--- config.mk ---
export PLATFORM = asap7
export DESIGN_NAME = mioc_shift_reg
export DESIGN_NICKNAME = d
export VERILOG_FILES = /design/src/rtl/mioc_pkg.sv /design/src/rtl/mioc_bit_cnt.sv /design/src/rtl/mioc_shift_reg.sv
export SDC_FILE = /design/constraint.sdc
export NUM_CORES = 1
export LEC_CHECK = 0
export ABC_AREA = 1
export BUFFER_PORTS_ARGS = -buffer_cell BUFx3_ASAP7_75t_R
export CELL_PAD_IN_SITES_DETAIL_PLACEMENT = 1
export CELL_PAD_IN_SITES_GLOBAL_PLACEMENT = 2
export CORE_MARGIN = 0.5
export CORE_UTILIZATION = 37
export CORNER = TC
export DETAILED_ROUTE_END_ITERATION = 6
export GPL_TIMING_DRIVEN = 0
export PLACE_DENSITY = 0.92
export SLEW_MARGIN = 25
export SYNTH_ARGS = -nofsm -noshare
export SYNTH_HDL_FRONTEND = slang
export SYNTH_SLANG_ARGS = --single-unit
--- constraint.sdc ---
# times in ps, capacitances in fF
create_clock -name clk -period 410 [get_ports clk]
set_input_delay 20.5 -clock clk [delete_from_list [all_inputs] [get_ports clk]]
set_output_delay 20.5 -clock clk [all_outputs]
set_load 1 [all_outputs]
--- src/rtl/mioc_pkg.sv ---
// Shared encodings for the mioc shift register: operating modes and FSM states.
package mioc_pkg;

   typedef enum logic [1:0] {
      MODE_HOLD = 2'b00,
      MODE_LOAD = 2'b01,
      MODE_SHR  = 2'b10,
      MODE_SHL  = 2'b11
   } mode_e;

   typedef enum logic {
      ST_IDLE  = 1'b0,
      ST_SHIFT = 1'b1
   } state_e;

endpackage

--- src/rtl/mioc_bit_cnt.sv ---
// Bit counter for serial shift-out: synchronous clear, increment and terminal-count flag.
module mioc_bit_cnt #(
   parameter int unsigned WIDTH = 8
) (
   input  logic clk,
   input  logic rst,
   input  logic i_clr,
   input  logic i_inc,
   output logic o_tc
);

   localparam int unsigned CW = $clog2(WIDTH + 1);

   logic [CW-1:0] r_cnt;

   always_ff @(posedge clk or posedge rst) begin
      if (rst) begin
         r_cnt <= '0;
      end else if (i_clr) begin
         r_cnt <= '0;
      end else if (i_inc) begin
         r_cnt <= r_cnt + CW'(1);
      end
   end

   // Flags the count at which the next shift is the WIDTH-th one.
   assign o_tc = (r_cnt == CW'(WIDTH - 1));

endmodule

--- src/rtl/mioc_shift_reg.sv ---
// Universal shift register with hold/load/shift modes and an automatic
// WIDTH-bit serial shift-out sequence with busy/done handshake.
module mioc_shift_reg
   import mioc_pkg::*;
#(
   parameter int unsigned WIDTH = 8
) (
   input  logic             clk,
   input  logic             rst,
   input  logic             clr,
   input  logic             set,
   input  logic [1:0]       mode,
   input  logic [WIDTH-1:0] d,
   input  logic             ser_in,
   input  logic             start,
   output logic [WIDTH-1:0] q,
   output logic [WIDTH-1:0] qbar,
   output logic             ser_out,
   output logic             busy,
   output logic             done
);

   state_e           r_state;
   state_e           w_state_nxt;
   logic [WIDTH-1:0] r_q;
   logic [WIDTH-1:0] w_q_nxt;
   logic             r_done;
   logic             w_done_nxt;
   logic             w_cnt_clr;
   logic             w_cnt_inc;
   logic             w_tc;

   mioc_bit_cnt #(
      .WIDTH (WIDTH)
   ) u_bit_cnt (
      .clk   (clk),
      .rst   (rst),
      .i_clr (w_cnt_clr),
      .i_inc (w_cnt_inc),
      .o_tc  (w_tc)
   );

   always_ff @(posedge clk or posedge rst) begin
      if (rst) begin
         r_state <= ST_IDLE;
         r_q     <= '0;
         r_done  <= 1'b0;
      end else begin
         r_state <= w_state_nxt;
         r_q     <= w_q_nxt;
         r_done  <= w_done_nxt;
      end
   end

   always_comb begin
      w_state_nxt = r_state;
      w_q_nxt     = r_q;
      w_done_nxt  = 1'b0;
      w_cnt_clr   = 1'b0;
      w_cnt_inc   = 1'b0;
      if (clr) begin
         w_q_nxt     = '0;
         w_state_nxt = ST_IDLE;
         w_cnt_clr   = 1'b1;
      end else if (set) begin
         w_q_nxt     = '1;
         w_state_nxt = ST_IDLE;
         w_cnt_clr   = 1'b1;
      end else begin
         case (r_state)
            ST_IDLE: begin
               if (start) begin
                  w_state_nxt = ST_SHIFT;
                  w_cnt_clr   = 1'b1;
               end else begin
                  case (mode_e'(mode))
                     MODE_HOLD: w_q_nxt = r_q;
                     MODE_LOAD: w_q_nxt = d;
                     MODE_SHR:  w_q_nxt = {ser_in, r_q[WIDTH-1:1]};
                     MODE_SHL:  w_q_nxt = {r_q[WIDTH-2:0], ser_in};
                     default:   w_q_nxt = r_q;
                  endcase
               end
            end
            ST_SHIFT: begin
               w_q_nxt   = {ser_in, r_q[WIDTH-1:1]};
               w_cnt_inc = 1'b1;
               // Final shift: counter is parked at zero so IDLE always sees cnt=0.
               if (w_tc) begin
                  w_state_nxt = ST_IDLE;
                  w_done_nxt  = 1'b1;
                  w_cnt_clr   = 1'b1;
               end
            end
            default: w_state_nxt = ST_IDLE;
         endcase
      end
   end

   assign q       = r_q;
   assign qbar    = ~r_q;
   assign ser_out = r_q[0];
   assign busy    = (r_state == ST_SHIFT);
   assign done    = r_done;

endmodule
# After elaboration in Yosys (flattened, before gate mapping)
# Index checks and enable logic that the tools add are counted.
[word_totals]
reg_bits = 14
out_inout_bits = 19
elab_cells = 38
[op_classes]
n_addsub = 1
eq_ne = 6
n_mux = 22
bitwise_logic = 2
reduce_logical = 3
[ops]
columns = ["op", "count"]
rows = [
  ["$mux W8", 3],
  ["$pmux W8 S3", 1],
  ["$pmux W8 S2", 1],
  ["$mux W1", 13],
  ["$mux W4", 2],
  ["$ne A4 B4 Y1 const B", 2],
  ["$not A8 Y8", 1],
  ["$add A4 B1 Y4 const B", 1],
  ["$eq A2 B2 Y1 const B", 2],
  ["$eq A4 B3 Y1 const B", 1],
  ["$pmux W1 S2", 2],
  ["$eq A2 B1 Y1 const B", 1],
  ["$logic_not A2 Y1", 1],
  ["$reduce_and A2 Y1", 1],
  ["$reduce_bool A2 Y1", 1],
  ["$not A1 Y1", 1],
]

# Longest topological paths before layout
# Gate-level depths: netlist of run 1.
[depth]
depth_word = 6
ltp_mapped = 7
depth_no_buf = 6

# Hierarchy
# A second synthesis of run 1 with hierarchy kept.
[hier_totals]
hier_cells = 119
hier_area_um2 = 16.767
[by_module_without_submodules]
columns = ["module", "instances", "cells_each", "area_each_um2", "seq_area_each_um2"]
rows = [
  ["mioc_shift_reg", 1, 93, 13.137, 3.791],
  ["mioc_bit_cnt", 1, 26, 3.630, 1.516],
]

# Worst setup path after synthesis of run 1
# No wires, ideal clock.
[synth_path]
kind = "register to register"
from = "reg r_state, in the netlist busy"
to = "reg r_q[0], in the netlist q[0]"
setup_time_ps = 23.3
arrival_ps = 192.0
required_time_ps = 386.7
path_slack_ps = 194.7
path_stages_with_launch = 7
n_path_buf = 3
cell_sequence = "DFFASRHQNx1 BUFx6f AND2x2 BUFx16f AO21x1 BUFx6f OAI21x1"
[synth_via]
elab_chain_cells = 4
elab_cells_between_ends = 7
[synth_lines]
columns = ["element", "line_no", "source"]
rows = [
  ["from (decl)", "mioc_shift_reg.sv:23", "state_e r_state;"],
  ["from (signal assigned)", "mioc_shift_reg.sv:49", "r_state <= w_state_nxt;"],
  ["$not A1 Y1", "--", ""],
  ["$pmux W8 S2", "mioc_shift_reg.sv:70", "case (r_state)"],
  ["$mux W8", "mioc_shift_reg.sv:65", "end else if (set) begin"],
  ["$mux W8", "mioc_shift_reg.sv:61", "if (clr) begin"],
  ["to (signal assigned)", "mioc_shift_reg.sv:50", "r_q <= w_q_nxt;"],
  ["to (decl)", "mioc_shift_reg.sv:25", "logic [WIDTH-1:0] r_q;"],
]
# Parallel ways exist; a longest one is shown, timed or not.
# A chain may end at the register's enable or synchronous reset.

# Worst setup path after layout of run 1
# Same ends and word-level chain as after synthesis.

==> results.ini, run 1 <==
[outcome]
status=finished, final reports clean

[sta]
finalCritPeriodShare_pct=55.5
hold-worst-slack_ps=0.389
finalSetupTns_ps=0
finalWorstSetupSlack_ps=183
rsz0062_at_grt=no
max_freq_ghz=4.40
worst_slew_pin_slew_ps=126
finalHoldViolations=0
slew_violations=0
fin_crit_ps=227
maxSlewHeadroom_pct=60.7
setup_violations=0
fin_worst_skew_ps=2.71

[place]
io_buffers=33
dpl.cell_count=207
gp_congestion=0.478
hpwl_um=264
dpl_worst_slack_ps=184

[routing]
first_pass_iters=2
drt-total-wl_um=333
ant_nets=0
vias=1169
drtIter0Drc=3
wl_per_cell_um=1.57
viasPerCell=5.51
drc=0

[finish]
drive_gt1_share_pct=32.9
mostFrequentLayoutCell=BUFx3
nNetsFinal=181
num_antenna_cells=0
final_cell_count_no_fill=212
mostFrequentLayoutCells=33 x BUFx3, 24 x OAI21x1, 17 x INVx1, 17 x NAND3x1
fill_cells=305
synthToLayoutAreaGrowth_pct=32.7

[clock_tree]
clockBufferDepth=2
clock_latency_ps=43
cts_buffers=3
cts_sinks=14
clk_pin_slew_ps=27
cts-resized-gates=0
htree_levels=1
postCtsSetupRepairBufs=0
root_buffer=BUFx2
cts_tree=done

[logic_synthesis]
netlist_area_um2=16.3
syn_avg_cell_area_um2=0.144
synth_seq_area_share_pct=32.6
syn_inst=113
yosysWarnings=1
ys_ff_latch=14
synth_cell_type_count=20

[power]
p_leak_nw=15.5
ir_drop_v=0.000955
power_mw=0.108
power_density_nw_per_um2=4980

[setup_path]
start_kind=register
critical_path_arrival_ps=254
crit_required_ps=437
worstSetupPathType=reg2reg
critPathCaptureType=register
critical_path.max_fanout=10

[floorplan]
coreArea_um2=42.7
io_pins=35
die_width_um=7.63
dieArea_um2=58.3
die_y_um=7.63
rows=24
start_util_pct=38.1

[global_routing]
grt_usage_pct=7.67
gr-total-overflow=0
grt_max_degree=15
grt_pass1_vias=1230
grt_pass1_wl_um=545

[min_path]
hp-class=in2async

[run]
cap_violations=0

-- registers in the layout, summed over array words and instances (netlist names) --
register	count
u_bit_cnt.r_cnt	4
busy	1
done	1
q	8
-- per-layer routing --
| metal | GRT usage, % | routed length, um |
|---|---|---|
| M2 | 16.9 | 139 |
| M3 | 15.6 | 167 |
| M4 | 1.22 | 11 |
| M5 | 3.40 | 15 |
| M6 | 0 | 0 |
| M7 | 0 | 0 |
-- timing repair --
item                                    CTS  global route
hold buffers                              1             0
endpoints found under the setup margin    0             0
hold endpoints to repair                  1             0
-- stage by stage --
stage	utilization, %	cell area, um^2
after floorplan	-	16.9
after global placement	49.5	21.1
after detailed placement	49.5	21.1
after CTS	50.6	21.6
after global routing	50.6	21.6
final	50.6	21.6
-- synthesized netlist by cell type --
cell	n	area (um^2)
TIEHIx1	1	0.0437
INVx2	1	0.0583
AOI21x1	11	1.28
OAI21x1	24	2.80
BUFx2	1	0.0729
INVx1	17	0.744
BUFx6f	3	0.437
DFFASRHQNx1	14	5.31
NAND3x1	17	2.73
XOR2x2	2	0.321
NAND2x1	1	0.0875
AND2x2	4	0.350
NOR3x1	1	0.160
INVx5	2	0.204
AO22x1	1	0.131
OA21x2	1	0.102
BUFx16f	1	0.321
AO21x1	2	0.175
BUFx12f	1	0.262
NOR2x1	8	0.700
-- cell families after synthesis --
kind of cell    Yosys count  share of synthesized area, %
buf+inv                  26                          12.9
compound gates           39                          27.6
other cells               1                         0.269
flops                    14                          32.6
xor+xnor                  2                          1.97
simple gates             31                          24.7
-- path summary, 6_finish.rpt --
| kind | startpoint | endpoint | slack, ps | cells past startpoint |
|---|---|---|---|---|
| min in group clk | start | busy$_DFF_PP0_ | 14 | 3 |
| setup / recovery | busy$_DFF_PP0_ | q[0]$_DFFE_PP0P_ | 183 | 6 |
| max in group asynchronous | rst | q[2]$_DFFE_PP0P_ | 384 | 2 |
| hold / removal | rst | u_bit_cnt.r_cnt[2]$_DFFE_PP0P_ | 0.4 | 2 |
| hold reg to reg | u_bit_cnt.r_cnt[3]$_DFFE_PP0P_ | u_bit_cnt.r_cnt[3]$_DFFE_PP0P_ | 64 | 1 |
| setup reg to reg | busy$_DFF_PP0_ | q[0]$_DFFE_PP0P_ | 183 | 6 |
-- final cells by class --
cell class / count / area (um^2) / area share, %
Buffer: 6 / 1.09 / 5.06
Clock buffer: 4 / 0.394 / 1.82
Inverter: 20 / 1.01 / 4.66
Multi-Input combinational cell: 72 / 8.84 / 40.9
Sequential cell: 14 / 5.31 / 24.6
Tap cell: 48 / 1.40 / 6.48
Tie cell: 14 / 0.612 / 2.83
Timing Repair Buffer: 34 / 2.96 / 13.7
-- power breakdown --
group          switching (mW)  total, mW  leakage, nW  internal [mW]
registers             0.00423     0.0351         2.20         0.0309
clock network          0.0141     0.0298        0.443         0.0157
logic                  0.0229     0.0428         12.9         0.0199
-- critical path, stage by stage (launching register included) --
cell and delay (ps):
DFFASRHQNx1 64, BUFx6f 29, AND2x2 28, BUFx16f 24, AO21x1 25, BUFx6f 23
OAI21x1 15
Power figures use the tool's default switching activity.
==> run 2, diff against run 1 <==
--- a/config.mk
+++ b/config.mk
@@ -10,11 +10,11 @@
 export CELL_PAD_IN_SITES_DETAIL_PLACEMENT = 1
 export CELL_PAD_IN_SITES_GLOBAL_PLACEMENT = 2
 export CORE_MARGIN = 0.5
-export CORE_UTILIZATION = 37
+export CORE_UTILIZATION = 34
 export CORNER = TC
 export DETAILED_ROUTE_END_ITERATION = 6
 export GPL_TIMING_DRIVEN = 0
-export PLACE_DENSITY = 0.92
+export PLACE_DENSITY = 0.86
 export SLEW_MARGIN = 25
 export SYNTH_ARGS = -nofsm -noshare
 export SYNTH_HDL_FRONTEND = slang
==> constraint.sdc (replaced) <==
# times in ps, capacitances in fF
create_clock -name clk -period 210 [get_ports clk]
set_input_delay 10.5 -clock clk [delete_from_list [all_inputs] [get_ports clk]]
set_output_delay 10.5 -clock clk [all_outputs]
set_load 1 [all_outputs]
==> results.ini, run 2 (synthesis gave the netlist of run 1 again) <==
[routing]
drc=0  ; unchanged
first_pass_iters=2  ; unchanged
drt-total-wl_um=342  ; +2.7%
viasPerCell=5.53  ; +0.38%
wl_per_cell_um=1.59  ; +1.3%
drtIter0Drc=15  ; +12
vias=1190  ; +1.8%
ant_nets=0  ; unchanged

[finish]
final_cell_count_no_fill=215  ; +1.4%
mostFrequentLayoutCell=BUFx3
mostFrequentLayoutCells=34 x BUFx3, 24 x OAI21x1, 17 x INVx1, 17 x NAND3x1
multiInputGateArea_um2=8.98  ; +1.7%
synthToLayoutAreaGrowth_pct=33.2
largest_reg_flops=8  ; unchanged
final_area_um2=21.7  ; +0.40%
fill_cells=317  ; +3.9%
drive_gt1_share_pct=33.9  ; +1.0 points
num_antenna_cells=0  ; unchanged
nNetsFinal=182  ; +0.55%
seqCellArea_um2=5.31  ; unchanged

[run]
cap_violations=0  ; unchanged

[sta]
fin_worst_skew_ps=3.48  ; +0.767 ps
worst_slew_pin_slew_ps=126  ; +0.120 ps
maxSlewHeadroom_pct=60.7  ; about the same
setup_violations=0  ; unchanged
fin_crit_ps=204  ; -23.1 ps
finalWorstSetupSlack_ps=5.73  ; -177 ps
max_freq_ghz=4.90  ; +11%
slew_violations=0  ; unchanged
rsz0062_at_grt=no
finalSetupTns_ps=0  ; unchanged
finalCritPeriodShare_pct=97.3  ; +42 points
finalHoldViolations=0  ; unchanged

[global_routing]
grt_usage_pct=7.76  ; +0.096 points
grt_max_degree=15  ; unchanged
grt_pass1_vias=1267  ; +3.0%
grt_pass1_wl_um=573  ; +5.1%
gr-total-overflow=0  ; unchanged

[setup_path]
start_kind=register
critPathCaptureType=register
worstSetupPathType=reg2reg
crit_required_ps=236  ; -200 ps
critical_path_arrival_ps=231  ; -23 ps
critical_path.max_fanout=10  ; unchanged
rrSetupSlack_ps=6  ; -177 ps

[clock_tree]
root_buffer=BUFx2
cts_buffers=3  ; unchanged
cts_sinks=14  ; unchanged
cts_tree=done
clk_pin_slew_ps=29  ; about the same
htree_levels=1  ; unchanged
clockBufferDepth=2  ; unchanged
clock_latency_ps=44  ; about the same

[floorplan]
rows=25  ; +4.2%
die_y_um=7.92  ; +3.7%
dieArea_um2=62.7  ; +7.6%
start_util_pct=35.2  ; -3.0 points
io_pins=35  ; unchanged
die_width_um=7.92  ; +3.7%
coreArea_um2=46.3  ; +8.4%

[place]
hpwl_um=274  ; +3.8%
dpl_worst_slack_ps=-12.7  ; -196 ps
dpl-instance-area_um2=21.3  ; +0.55%
gp_congestion=0.496  ; +3.9%
io_buffers=33  ; unchanged
dpl.cell_count=209  ; +0.97%

[min_path]
hp-class=in2reg

[outcome]
status=finished, final reports clean

[power]
p_int_mw=0.129  ; +94%
share_comb_of_total_power_pct=39.7  ; about the same
sw_frac_of_total_pct=38.7  ; +0.40 points
power_density_nw_per_um2=9710  ; +95%
pwr-share-seq_pct=32.5  ; about the same
power_mw=0.211  ; +96%
p_sw_mw=0.0815  ; +98%
clkPwrFrac_pct=27.8  ; about the same
ir_drop_v=0.00177  ; +85%
p_leak_nw=15.4  ; -0.60%

run 2: changes by cell type in the layout (fill, tap and decap cells not counted), sizes merged:
cell  previous run  this run
BUF             44        45
run 2: power groups by stage:
stage | sequential [mW] | combinational, mW | clock, mW
after floorplan | 0.0697 | 0.0544 | 0
after global placement | 0.0703 | 0.0832 | 0
after detailed placement | 0.0704 | 0.0842 | 0
after CTS | 0.0687 | 0.0838 | 0.0594
after global routing | 0.0692 | 0.0880 | 0.0618
final | 0.0684 | 0.0836 | 0.0587
run 2: repair_timing:
| item | CTS | global route |
|---|---|---|
| cloned | 0 | 0 |
| hold buffers | 2 | 0 |
| pin swaps | 5 | 2 |
| gates resized for setup | 1 | 4 |
| setup buffers | 1 | 0 |
| endpoints found under the setup margin | 10 | 5 |
| hold endpoints to repair | 15 | 0 |
run 2: through the flow:
| step | util (%) | hold WS [ps] |
|---|---|---|
| after global routing | 46.9 | 2.54 |
| after CTS | 46.7 | 2.86 |
| final | 46.9 | 4.90 |
| after global placement | 45.9 | 38.4 |
| after floorplan | - | 18.1 |
| after detailed placement | 45.9 | 38.9 |
run 2: critical path, stage by stage (launching register included):
cell	delay, ps
DFFASRHQNx1	64
BUFx6f	24
AND2x6	31
AO21x1	28
BUFx6f	23
OAI21x1	14
run 2: layout make-up:
| type | instances | share of cell area (%) |
|---|---|---|
| inverters | 20 | 4.84 |
| clock buffers | 4 | 1.81 |
| tie cells | 14 | 2.82 |
| well taps | 50 | 6.72 |
| repair buffers | 36 | 14.4 |
| multi-input cells | 72 | 41.4 |
| flip-flops and latches | 14 | 24.5 |
| plain buffers | 5 | 3.56 |
run 2: path summary, 6_finish.rpt:
| path | startpoint | end | depth (start not counted) |
|---|---|---|---|
| worst max register to register | busy$_DFF_PP0_ | q[6]$_DFFE_PP0P_ | 5 |
| worst min-delay path | start | busy$_DFF_PP0_ | 3 |
| worst min register to register | u_bit_cnt.r_cnt[3]$_DFFE_PP0P_ | u_bit_cnt.r_cnt[3]$_DFFE_PP0P_ | 1 |
| max in group asynchronous | rst | q[1]$_DFFE_PP0P_ | 3 |
| worst max-delay path | busy$_DFF_PP0_ | q[6]$_DFFE_PP0P_ | 5 |
| min in group asynchronous | rst | u_bit_cnt.r_cnt[3]$_DFFE_PP0P_ | 3 |
run 2: metal layers:
layer | part of all wire [%] | wire length [um] | vias up | track usage [%]
M1 | - | - | 459 | -
M3 | 49 | 168 | 55 | 15.4
M5 | 5.0 | 17 | 0 | 3.36
M4 | 6.1 | 21 | 25 | 2.30
M7 | 0 | 0 | - | 0
M6 | 0 | 0 | 0 | 0
M2 | 39 | 133 | 651 | 16.8
